--- config.mk ---
export PLATFORM = asap7
export DESIGN_NAME = apb_arb_master
export DESIGN_NICKNAME = d
export VERILOG_FILES = /design/src/rtl/apb_arb_master.sv
export SDC_FILE = /design/constraint.sdc
export NUM_CORES = 1
export LEC_CHECK = 0
export BUFFER_PORTS_ARGS = -buffer_cell BUFx3_ASAP7_75t_R
export CAP_MARGIN = 20
export CORE_ASPECT_RATIO = 1.75
export CORE_MARGIN = 1.2
export CORE_UTILIZATION = 32
export CORNER = WC
export DETAILED_ROUTE_END_ITERATION = 10
export SYNTH_ARGS = -nofsm -noshare
export SYNTH_HDL_FRONTEND = slang
export SYNTH_SLANG_ARGS = --single-unit
--- constraint.sdc ---
# times in ps, capacitances in fF
create_clock -name pclk -period 980 [get_ports pclk]
set_clock_uncertainty 20 [all_clocks]
set_input_delay 196 -clock pclk [delete_from_list [all_inputs] [get_ports pclk]]
set_output_delay 196 -clock pclk [all_outputs]
set_load 3 [all_outputs]
--- src/rtl/apb_arb_master.sv ---
`default_nettype none
// ============================================================================
// Module   : apb_arb_master
// Purpose  : two-requester round-robin arbiter in front of one APB master port
// Revision : 1.0  initial release
// ============================================================================
module apb_arb_master #(
   parameter int TIMEOUT = 16
) (
   input  logic        pclk,
   input  logic        preset,

   input  logic        req_valid_0,
   output logic        req_ready_0,
   input  logic [11:0] req_addr_0,
   input  logic        req_write_0,
   input  logic [31:0] req_wdata_0,
   input  logic [3:0]  req_strb_0,
   output logic        rsp_valid_0,
   output logic [31:0] rsp_rdata_0,
   output logic        rsp_err_0,

   input  logic        req_valid_1,
   output logic        req_ready_1,
   input  logic [11:0] req_addr_1,
   input  logic        req_write_1,
   input  logic [31:0] req_wdata_1,
   input  logic [3:0]  req_strb_1,
   output logic        rsp_valid_1,
   output logic [31:0] rsp_rdata_1,
   output logic        rsp_err_1,

   output logic [11:0] paddr,
   output logic        psel,
   output logic        penable,
   output logic        pwrite,
   output logic [3:0]  pstrb,
   output logic [31:0] pwdata,
   input  logic [31:0] prdata,
   input  logic        pready,
   input  logic        pslverr
);

   localparam int c_CNT_W = (TIMEOUT > 0) ? $clog2(TIMEOUT + 1) : 1;

   typedef enum logic [1:0] {
      ST_IDLE   = 2'd0,
      ST_SETUP  = 2'd1,
      ST_ACCESS = 2'd2
   } state_t;

   state_t             r_state;
   state_t             w_state_nxt;
   logic               r_last_grant;
   logic               r_owner;
   logic [c_CNT_W-1:0] r_wait_cnt;

   logic               w_grant;
   logic               w_any_valid;
   logic               w_accept;
   logic               w_done;
   logic               w_abort;
   logic               w_wait_hit;
   logic [11:0]        w_sel_addr;
   logic               w_sel_write;
   logic [31:0]        w_sel_wdata;
   logic [3:0]         w_sel_strb;
   logic [31:0]        w_rsp_data;

   // On a tie the requester that did not win last time gets the bus.
   assign w_any_valid = req_valid_0 | req_valid_1;
   assign w_grant     = (req_valid_0 & req_valid_1) ? ~r_last_grant : req_valid_1;

   assign w_sel_addr  = w_grant ? req_addr_1  : req_addr_0;
   assign w_sel_write = w_grant ? req_write_1 : req_write_0;
   assign w_sel_wdata = w_grant ? req_wdata_1 : req_wdata_0;
   assign w_sel_strb  = w_grant ? req_strb_1  : req_strb_0;

   // Current stall cycle would be the TIMEOUT-th consecutive one without pready.
   assign w_wait_hit  = (TIMEOUT != 0) && ((int'(r_wait_cnt) + 1) == TIMEOUT);

   assign w_rsp_data  = (w_abort | pwrite) ? 32'h0 : prdata;

   always_ff @(posedge pclk) begin
      if (preset) begin
         r_state <= ST_IDLE;
      end else begin
         r_state <= w_state_nxt;
      end
   end

   always_comb begin
      w_state_nxt = r_state;
      psel        = 1'b0;
      penable     = 1'b0;
      req_ready_0 = 1'b0;
      req_ready_1 = 1'b0;
      w_accept    = 1'b0;
      w_done      = 1'b0;
      w_abort     = 1'b0;
      case (r_state)
         ST_IDLE: begin
            if (!preset) begin
               req_ready_0 = req_valid_0 & ~w_grant;
               req_ready_1 = req_valid_1 &  w_grant;
               if (w_any_valid) begin
                  w_accept    = 1'b1;
                  w_state_nxt = ST_SETUP;
               end
            end
         end
         ST_SETUP: begin
            psel        = 1'b1;
            w_state_nxt = ST_ACCESS;
         end
         ST_ACCESS: begin
            psel    = 1'b1;
            penable = 1'b1;
            if (pready) begin
               w_done      = 1'b1;
               w_state_nxt = ST_IDLE;
            end else if (w_wait_hit) begin
               w_abort     = 1'b1;
               w_state_nxt = ST_IDLE;
            end
         end
         default: begin
            w_state_nxt = ST_IDLE;
         end
      endcase
   end

   // Request capture, arbitration pointer and stall counter.
   always_ff @(posedge pclk) begin
      if (preset) begin
         r_last_grant <= 1'b1;
         r_owner      <= 1'b0;
         paddr        <= 12'h0;
         pwrite       <= 1'b0;
         pwdata       <= 32'h0;
         pstrb        <= 4'h0;
         r_wait_cnt   <= '0;
      end else begin
         if (w_accept) begin
            r_last_grant <= w_grant;
            r_owner      <= w_grant;
            paddr        <= w_sel_addr;
            pwrite       <= w_sel_write;
            pwdata       <= w_sel_wdata;
            pstrb        <= w_sel_write ? w_sel_strb : 4'h0;
         end
         if (r_state == ST_SETUP) begin
            r_wait_cnt <= '0;
         end else if ((r_state == ST_ACCESS) && !pready) begin
            r_wait_cnt <= r_wait_cnt + c_CNT_W'(1);
         end
      end
   end

   // Response data is held per requester until its next completion.
   always_ff @(posedge pclk) begin
      if (preset) begin
         rsp_valid_0 <= 1'b0;
         rsp_rdata_0 <= 32'h0;
         rsp_err_0   <= 1'b0;
         rsp_valid_1 <= 1'b0;
         rsp_rdata_1 <= 32'h0;
         rsp_err_1   <= 1'b0;
      end else begin
         rsp_valid_0 <= 1'b0;
         rsp_valid_1 <= 1'b0;
         if (w_done | w_abort) begin
            if (r_owner) begin
               rsp_valid_1 <= 1'b1;
               rsp_rdata_1 <= w_rsp_data;
               rsp_err_1   <= w_abort | pslverr;
            end else begin
               rsp_valid_0 <= 1'b1;
               rsp_rdata_0 <= w_rsp_data;
               rsp_err_0   <= w_abort | pslverr;
            end
         end
      end
   end

endmodule
`default_nettype wire

* Yosys cells after proc, flatten, opt, wreduce, memory -nomap -nowiden
Cells that the tools add are included.
Storage, ports and cells: output and inout bits 121, input bits 136, register bits after elaboration 126
Cells by class: add/subtract/negate cells 2, reductions and logical operators 9, eq/ne operators 5, bitwise gates (word level) 11, muxes and demuxes 27
Operator list (number):
- $mux W32 | 2
- $mux W1 | 18
- $mux W12 | 1
- $mux W4 | 2
- $add A5 B1 Y6 const B | 1
- $eq A6 B5 Y1 const B | 1
- $mux W2 | 3
- $pmux W2 S3 | 1
- $reduce_and A2 Y1 | 3
- $reduce_or A2 Y1 | 3
- $add A5 B1 Y5 const B | 1
- $not A1 Y1 | 4
- $or A1 B1 Y1 | 4
- $and A1 B1 Y1 | 3
- $ne A3 B3 Y1 const B | 1
- $eq A2 B1 Y1 const B | 1
- $eq A2 B2 Y1 const B | 1
- $logic_not A2 Y1 | 1
- $ne A2 B2 Y1 const B | 1
- $logic_and A1 B1 Y1 | 1
- $logic_not A1 Y1 | 1

* Logic depth before layout (Yosys ltp)
Gate-level depths: netlist of the first run.
word-level depth 8, mapped depth 8

* Worst setup path after synthesis of the first run
OpenSTA, ideal clock, no wires.
path type in2out, start point input port preset, end point output port req_ready_0, slack 395.5 ps, required time 764.0 ps, arrival time 368.5 ps, cell stages on the path 4, path through BUFx2 INVx1 AND3x1 AND3x1
On the way: word-level cells in the longest chain between the ends 2
Ends and longest elaborated chain:
- from (decl) | line 11 | input logic preset,
- $mux W1 | line 103 | if (!preset) begin
- $mux W1 | line 101 | case (r_state)
- to (decl) | line 14 | output logic req_ready_0,
Every way passes these cells.

* Worst setup path in the final report of the first run
start point input port req_valid_0, end point output port req_ready_0
On the way: word-level cells in the longest chain between the ends 6
Ends and longest elaborated chain:
- from (decl) | line 13 | input logic req_valid_0,
- $and A1 B1 Y1 | line 72 | assign w_grant = (req_valid_0 & req_valid_1) ? ~r_last_grant : req_valid_1;
- $mux W1 | line 72
- $not A1 Y1 | line 104 | req_ready_0 = req_valid_0 & ~w_grant;
- $and A1 B1 Y1 (*) | line 104
- $mux W1 (*) | line 103
- $mux W1 (*) | line 101
Mark *: on every way between the ends. The rest lies on a longest branch, timed or not.

==> flow_summary.ini, run 1 <==
[logic_synthesis]
ys.flop_type = DFFHQNx1
synth-seq-area-share = 0.3732
yosysWarnings = 1
synth_cell_type_count = 27
ys_seq_elements = 126
synth_area_sq_um = 98.44
syn_nets = 952
avgSynthCellArea_sq_um = 0.1206
synthArstFlopShare = 0
syn_inst = 816

[worst_setup_path]
rr_startpoint = r_owner
r2r_cells = 5
crit_fanout = 51
ff2ff_setup_slack_ps = 332
critPathKind = in2out
crit_arrival_ps = 507
required_ps = 764
endpoint_kind = output port
startpoint_type = primary input
reg2reg_to = rsp_rdata_0[31]

[route]
dr_wl_m3_microns = 1239
vias = 7876
wl_m2_microns = 1021
drt_iter0_markers = 111
first_pass_iters = 3
routed_wirelength_microns = 2725
ant_nets = 0
wl_per_cell_microns = 2.370
drc = 0
via_per_inst = 6.849
m4_length_microns = 339

[die]
start_util = 0.3256
num_io_pins = 257
dieWidth_microns = 15.66
rows = 85
dieArea_sq_um = 400.9
coreArea_sq_um = 302.4
die_h_microns = 25.60

[placed_design]
port_buffers = 256
place_congestion = 0.5217
dp_hpwl_microns = 1871
pre_cts_ws_ps = 257.0

[finish]
antenna_cells = 0
layout.nets = 1103
fillers = 1484
drive_gt1_frac = 0.5520
syn2layout_area_growth_pct = 24.42
register_area_sq_um = 36.79
multiInputGateArea_sq_um = 44.78

[grt]
overflow = 0
track_usage = 0.08209
grt_pass1_wl_microns = 4107
grt_pass1_vias = 7414
grt_max_degree = 71

[power]
clkPwrFrac = 0.459
p_int_w = 0.0002769
p_per_area_nw_per_um2 = 3021
combPwrFrac = 0.172
pwr-share-seq = 0.369
power.total_w = 0.0003700
swShare = 0.2466
p_leak_nw = 1833
switchingPower_w = 0.00009125
peakVddDrop_v = 0.001279

[clock_network]
postCtsSetupRepairBufs = 0
tritoncts = done
clk_latency_ps = 111
ctsResizeCount = 0
cts_sinks = 126
cts_buffer_depth = 2
cts_made_buffers = 17
htreeDepth = 4
cts_root_buffer = BUFx8
hold_buffers = 0
clk_pin_slew_worst_paths_ps = 17

[sta]
setup_ws_ps = 256.9
grt_setup_unrepaired = false
slew_headroom = 0.1072
worstMarginPinSlew_ps = 285.7
finalSetupViolCount = 0
hold_violations = 0
fmax_mhz = 1383
timing.final.crit_share = 0.7379
slew_violations = 0
fin_crit_ps = 723.1
tns_ps = 0

[min_path]
holdPathStages = 1
holdPathEnd = rsp_err_1
hold_class = reg2reg
min-delay-start = rsp_err_1

[status]
status = complete, no violations

[job]
drv_cap = 0
-- per-layer routing --
layer  vias to the layer above  part of all wire  GRT usage
M7                           -                 0          0
M6                           0                 0          0
M5                           2             0.046    0.03433
M4                         112              0.12    0.04872
M3                         490              0.45     0.1567
M2                        4161              0.37     0.1639
M1                        3111                 -          -
-- registers in the layout, summed over array words and instances, names as in the netlist --
signal / cells
rsp_valid_0: 1
r_state: 2
pwdata: 32
rsp_err_0: 1
r_last_grant: 1
r_owner: 1
pstrb: 4
rsp_valid_1: 1
paddr: 12
rsp_rdata_0: 32
rsp_err_1: 1
rsp_rdata_1: 32
r_wait_cnt: 5
pwrite: 1
-- critical path: stages --
cell     delay, ps
BUFx3           27
INVx2          116
OAI21x1         79
AND3x1          43
BUFx3           33
-- final cells by class --
class                           instances  share of cell area
Multi-Input combinational cell        429              0.3656
Clock buffer                           29             0.05654
Timing Repair Buffer                  266              0.1893
Inverter                              127             0.04607
Tap cell                              170             0.04047
Sequential cell                       126              0.3003
Clock inverter                          3            0.001785
-- logic make-up after synthesis --
family	Yosys count	share of synthesized area
DFF	126	0.3732
buffers and inverters	261	0.1719
and+or+nand+nor	143	0.1478
AOI/OAI and AO/OA	286	0.3070
-- synthesized netlist by cell type, types with 2 or more instances --
| library cell | n | share of area |
|---|---|---|
| AND2x2 | 3 | 0.0027 |
| AND3x1 | 6 | 0.0053 |
| AND4x1 | 2 | 0.0021 |
| AND5x1 | 64 | 0.076 |
| AO21x1 | 50 | 0.044 |
| AO32x1 | 4 | 0.0047 |
| AOI211x1 | 2 | 0.0036 |
| BUFx12f | 3 | 0.0080 |
| BUFx2 | 83 | 0.061 |
| BUFx3 | 42 | 0.037 |
| BUFx6f | 5 | 0.0074 |
| DFFHQNx1 | 126 | 0.37 |
| INVx1 | 126 | 0.056 |
| NAND2x1 | 49 | 0.044 |
| NOR2x1 | 5 | 0.0044 |
| OA211x2 | 95 | 0.11 |
| OA21x2 | 132 | 0.14 |
| OR2x2 | 4 | 0.0036 |
| OR3x1 | 5 | 0.0044 |
| OR4x1 | 2 | 0.0021 |
| OR5x1 | 2 | 0.0024 |
-- cell usage in the layout, fill, tap and decap left out, types with 3 or more instances in the layout --
cell type	instances
AND2x2	3
AND3x1	6
AND5x1	64
AO21x1	50
AO32x1	4
BUFx10	5
BUFx16f	16
BUFx2	11
BUFx3	260
DFFHQNx1	123
DFFHQNx2	3
INVx1	123
INVx2	3
INVx3	3
NAND2x1	49
NOR2x1	5
OA211x2	95
OA21x2	132
OR2x2	4
OR3x1	5
-- metrics by stage --
step                instances  hold slack (ps)    util  instance area, sq um
floorplan                 816            62.76       -                 98.44
detailed placement       1118            65.30  0.3814                 115.3
CTS                      1150            66.85  0.4051                 122.5
global placement         1118            65.87  0.3814                 115.3
finish                   1150            65.70  0.4051                 122.5
global route             1150            69.83  0.4051                 122.5
-- worst max-delay path by stage --
stage                       from     endpoint  slack, ps
global route        r_last_grant  req_ready_0        229
floorplan                 preset  req_ready_0        395
CTS                 r_last_grant  req_ready_0        248
global placement     req_valid_0  req_ready_0        259
finish               req_valid_0  req_ready_0        257
detailed placement   req_valid_0  req_ready_0        257
-- power groups by stage --
stage	Combinational (W)	Clock [W]	Sequential, W
after floorplan	0.0000526	0	0.000137
after global placement	0.0000639	0	0.000140
after detailed placement	0.0000640	0	0.000140
after CTS	0.0000642	0.000173	0.000136
after global routing	0.0000671	0.000177	0.000137
final	0.0000637	0.000170	0.000136
No activity file was read; power rests on OpenSTA's default activity.
==> inputs of run 2 (changes only) <==
Clock period 980 ps to 640 ps, I/O delays scaled along.
==> flow_summary.ini, run 2 (synthesized netlist as in run 1, its figures left out) <==
[finish]
layout_commonest_cell = BUFx3
mostFrequentLayoutCells = 261 x BUFx3, 132 x OA21x2, 123 x INVx1, 123 x DFFHQNx1, 95 x OA211x2
syn2layout_area_growth_pct = 26.02
drive_gt1_frac = 0.5557
utilization = 0.4103
top_regs = pwdata: 32 flops, rsp_rdata_0: 32 flops, rsp_rdata_1: 32 flops
layout.nets = 1113
antenna_cells = 0

[die]
rows = 85
die_h_microns = 25.60
start_util = 0.3256
num_io_pins = 257
coreArea_sq_um = 302.4
dieArea_sq_um = 400.9
dieWidth_microns = 15.66

[clock_network]
clk_pin_slew_worst_paths_ps = 18
ctsResizeCount = 0
cts_made_buffers = 17
cts_root_buffer = BUFx8
hold_buffers = 0
tritoncts = done
postCtsSetupRepairBufs = 0
htreeDepth = 4
cts_sinks = 126
clk_latency_ps = 113
cts_buffer_depth = 2

[placed_design]
dp_hpwl_microns = 1926
port_buffers = 256
place_congestion = 0.5172

[worst_setup_path]
endpoint_kind = output port
crit_fanout = 15
required_ps = 492
startpoint_type = flip-flop
critPathKind = reg2out
crit_arrival_ps = 406
crit_path_start = r_state[1]
rr_startpoint = r_state[1]

[route]
vias = 7930
drt_iter0_markers = 137
ant_nets = 0
routed_wirelength_microns = 2746
wl_per_cell_microns = 2.371
via_per_inst = 6.848
first_pass_iters = 4
drc = 0

[min_path]
hold_class = in2reg
min-delay-start = preset

[grt]
grt_max_degree = 112
overflow = 0
grt_pass1_vias = 7381
grt_pass1_wl_microns = 4142
track_usage = 0.08274

[sta]
fin_crit_ps = 553.7
timing.final.crit_share = 0.8651
slew_headroom = 0.2100
slew_violations = 0
hold_violations = 0
worstMarginPinSlew_ps = 252.8
finalSetupViolCount = 0
tns_ps = 0
fmax_mhz = 1806
grt_setup_unrepaired = false

[status]
status = complete, no violations

[power]
p_leak_nw = 1868
power.total_w = 0.0005832
peakVddDrop_v = 0.001708
p_per_area_nw_per_um2 = 4701

[job]
drv_cap = 0
-- run 2: final timing paths --
path	to	slack (ps)	cells after the start
min	rsp_err_1	30	2
min reg2reg	rsp_err_1	66	1
max reg2reg	pwrite	153	5
max	psel	86	4
-- run 2: where the power goes --
group	switching (W)	internal, W	total (W)
clock	0.0000836	0.000192	0.000276
combinational	0.0000499	0.0000498	0.000101
sequential	0.00000702	0.000199	0.000206
total	0.000141	0.000441	0.000583
-- run 2: through the flow --
| stage | hold slack [ps] | cell area (sq um) | setup slack (ps) | cells |
|---|---|---|---|---|
| 2_1_floorplan | 62.76 | 98.44 | 184.1 | 816 |
| 3_5_place_dp | 67.43 | 116.5 | 103.8 | 1128 |
| 5_1_grt | 26.97 | 124.1 | 68.06 | 1158 |
| 4_1_cts | 27.72 | 124.1 | 80.56 | 1158 |
| 6_report | 29.66 | 124.1 | 86.31 | 1158 |
| 3_3_place_gp | 65.93 | 116.5 | 109.3 | 1128 |
-- run 2: routing by layer --
layer  global-route usage  vias up  wire length, microns
M4                0.03941      111                   290
M2                 0.1818     4210                  1093
M6                      0        0                     0
M1                      -     3129                     -
M3                 0.1562      480                  1251
M5                0.02835        0                   111
M7                      0        -                     0
-- run 2: cell type report --
class	count	area [sq um]
clock buffer	29	7.480
sequential	126	36.79
tap	170	4.957
timing repair buffer	276	24.35
multi-input combinational	429	44.78
fill	1519	178.3
inverter	127	5.642
clock inverter	1	0.07290
-- run 2: critical path, stage by stage (launching register included) --
cell and delay, ps:
DFFHQNx1 113, INVx1 33, AND2x2 67, OR2x2 49, BUFx3 31
==> inputs of run 3 (changes only) <==
Settings changed: CORE_MARGIN 1.2 to 1, PLACE_DENSITY set to 0.54.
==> flow_summary.ini, run 3 (synthesized netlist as in run 1, its figures left out) <==
[power]
p_leak_nw = 1865
peakVddDrop_v = 0.002023
p_per_area_nw_per_um2 = 4693

[sta]
slew_violations = 0
worstMarginPinSlew_ps = 265.7
fmax_mhz = 1628
hold_violations = 0
timing.final.crit_share = 0.9596
fin_crit_ps = 614.2
finalSetupViolCount = 0
grt_setup_unrepaired = false
tns_ps = 0
slew_headroom = 0.1698

[route]
drt_iter0_markers = 165
drc = 0
ant_nets = 0
wl_per_cell_microns = 2.314
routed_wirelength_microns = 2673
vias = 7812
first_pass_iters = 3
via_per_inst = 6.764

[grt]
track_usage = 0.08382
grt_max_degree = 99
grt_pass1_wl_microns = 4008
grt_pass1_vias = 7367
overflow = 0

[worst_setup_path]
crit_chain = OAI21x1, AND3x1, BUFx3
startpoint_type = flip-flop
cp_slowest_cell = DFFHQNx2
path_buf_inv = 1
crit_fanout = 21
required_ps = 492
critical_path_depth = 3
cp_top_family = flip-flops
critPathKind = reg2out
r2r_cells = 4
endpoint_kind = output port
crit_arrival_ps = 466
crit_path_max_incr_delay_ps = 124

[finish]
stdcell_area_sq_um = 123.8
antenna_cells = 0
layout_commonest_cell = BUFx3
layout.nets = 1110
mostFrequentLayoutCells = 259 x BUFx3, 132 x OA21x2, 123 x INVx1, 123 x DFFHQNx1, 95 x OA211x2
multiInputGateArea_sq_um = 44.78
utilization = 0.4078
fillers = 1529
register_area_sq_um = 36.79
top_regs = pwdata: 32 flops, rsp_rdata_0: 32 flops, rsp_rdata_1: 32 flops
syn2layout_area_growth_pct = 25.77
drive_gt1_frac = 0.5543

[die]
coreArea_sq_um = 303.6
dieArea_sq_um = 384.5
num_io_pins = 257
rows = 85
die_h_microns = 25.20
start_util = 0.3242
dieWidth_microns = 15.26

[job]
drv_cap = 0

[min_path]
hold_class = in2reg
holdPathStages = 2

[clock_network]
cts_sinks = 126
cts_made_buffers = 17
htreeDepth = 4
cts_buffer_depth = 2
tritoncts = done
clk_latency_ps = 112
cts_root_buffer = BUFx8
clk_pin_slew_worst_paths_ps = 18

[placed_design]
port_buffers = 256
detailed_place.area_sq_um = 116.2
place_congestion = 0.5329
dp_hpwl_microns = 1875

[status]
status = complete, no violations
run 3: timing repair:
action                     in CTS  in global routing
setup buffers                   0                  0
setup endpoints to repair       1                  1
hold endpoints to repair        0                  0
hold buffers                    0                  0
resized for setup               1                  0
pin swaps                       0                  1
run 3: area by class of cell:
cell class | instances | share of cell area
clock buffers | 29 | 0.06041
clock inverters | 1 | 0.0005888
multi-input cells | 429 | 0.3616
flip-flops and latches | 126 | 0.2971
repair buffers | 273 | 0.1947
well taps | 170 | 0.04004
inverters | 127 | 0.04557
run 3: layer usage:
metal | wire length (microns) | up-vias | share of wire | GRT usage
M1 | - | 3123 | - | -
M2 | 1005 | 4062 | 0.38 | 0.1760
M3 | 1195 | 515 | 0.45 | 0.1522
M4 | 364 | 112 | 0.14 | 0.05396
M5 | 109 | 0 | 0.041 | 0.03287
M6 | 0 | 0 | 0 | 0
M7 | 0 | - | 0 | 0
run 3: worst paths after layout:
check / start / end / slack, ps
hold / removal: preset / rsp_err_0 / 32
setup / recovery: r_last_grant / req_ready_0 / 26
hold reg to reg: rsp_err_0 / rsp_err_0 / 67
setup reg to reg: r_last_grant / pwrite / 149
run 3: per-stage QoR:
step	hold slack, ps	power [W]	cells	setup WS [ps]
6_report	31.63	0.0005811	1155	25.84
5_1_grt	27.45	0.0005980	1155	3.624
4_1_cts	28.43	0.0005868	1155	11.67
3_5_place_dp	66.08	0.0003120	1125	93.42
3_3_place_gp	66.49	0.0003118	1125	97.78
2_1_floorplan	62.76	0.0002890	816	184.1
run 3: where the power goes:
part           switching, W   total, W  internal (W)
Clock             0.0000826   0.000275      0.000192
Sequential       0.00000751   0.000207      0.000199
Combinational     0.0000489  0.0000996     0.0000494
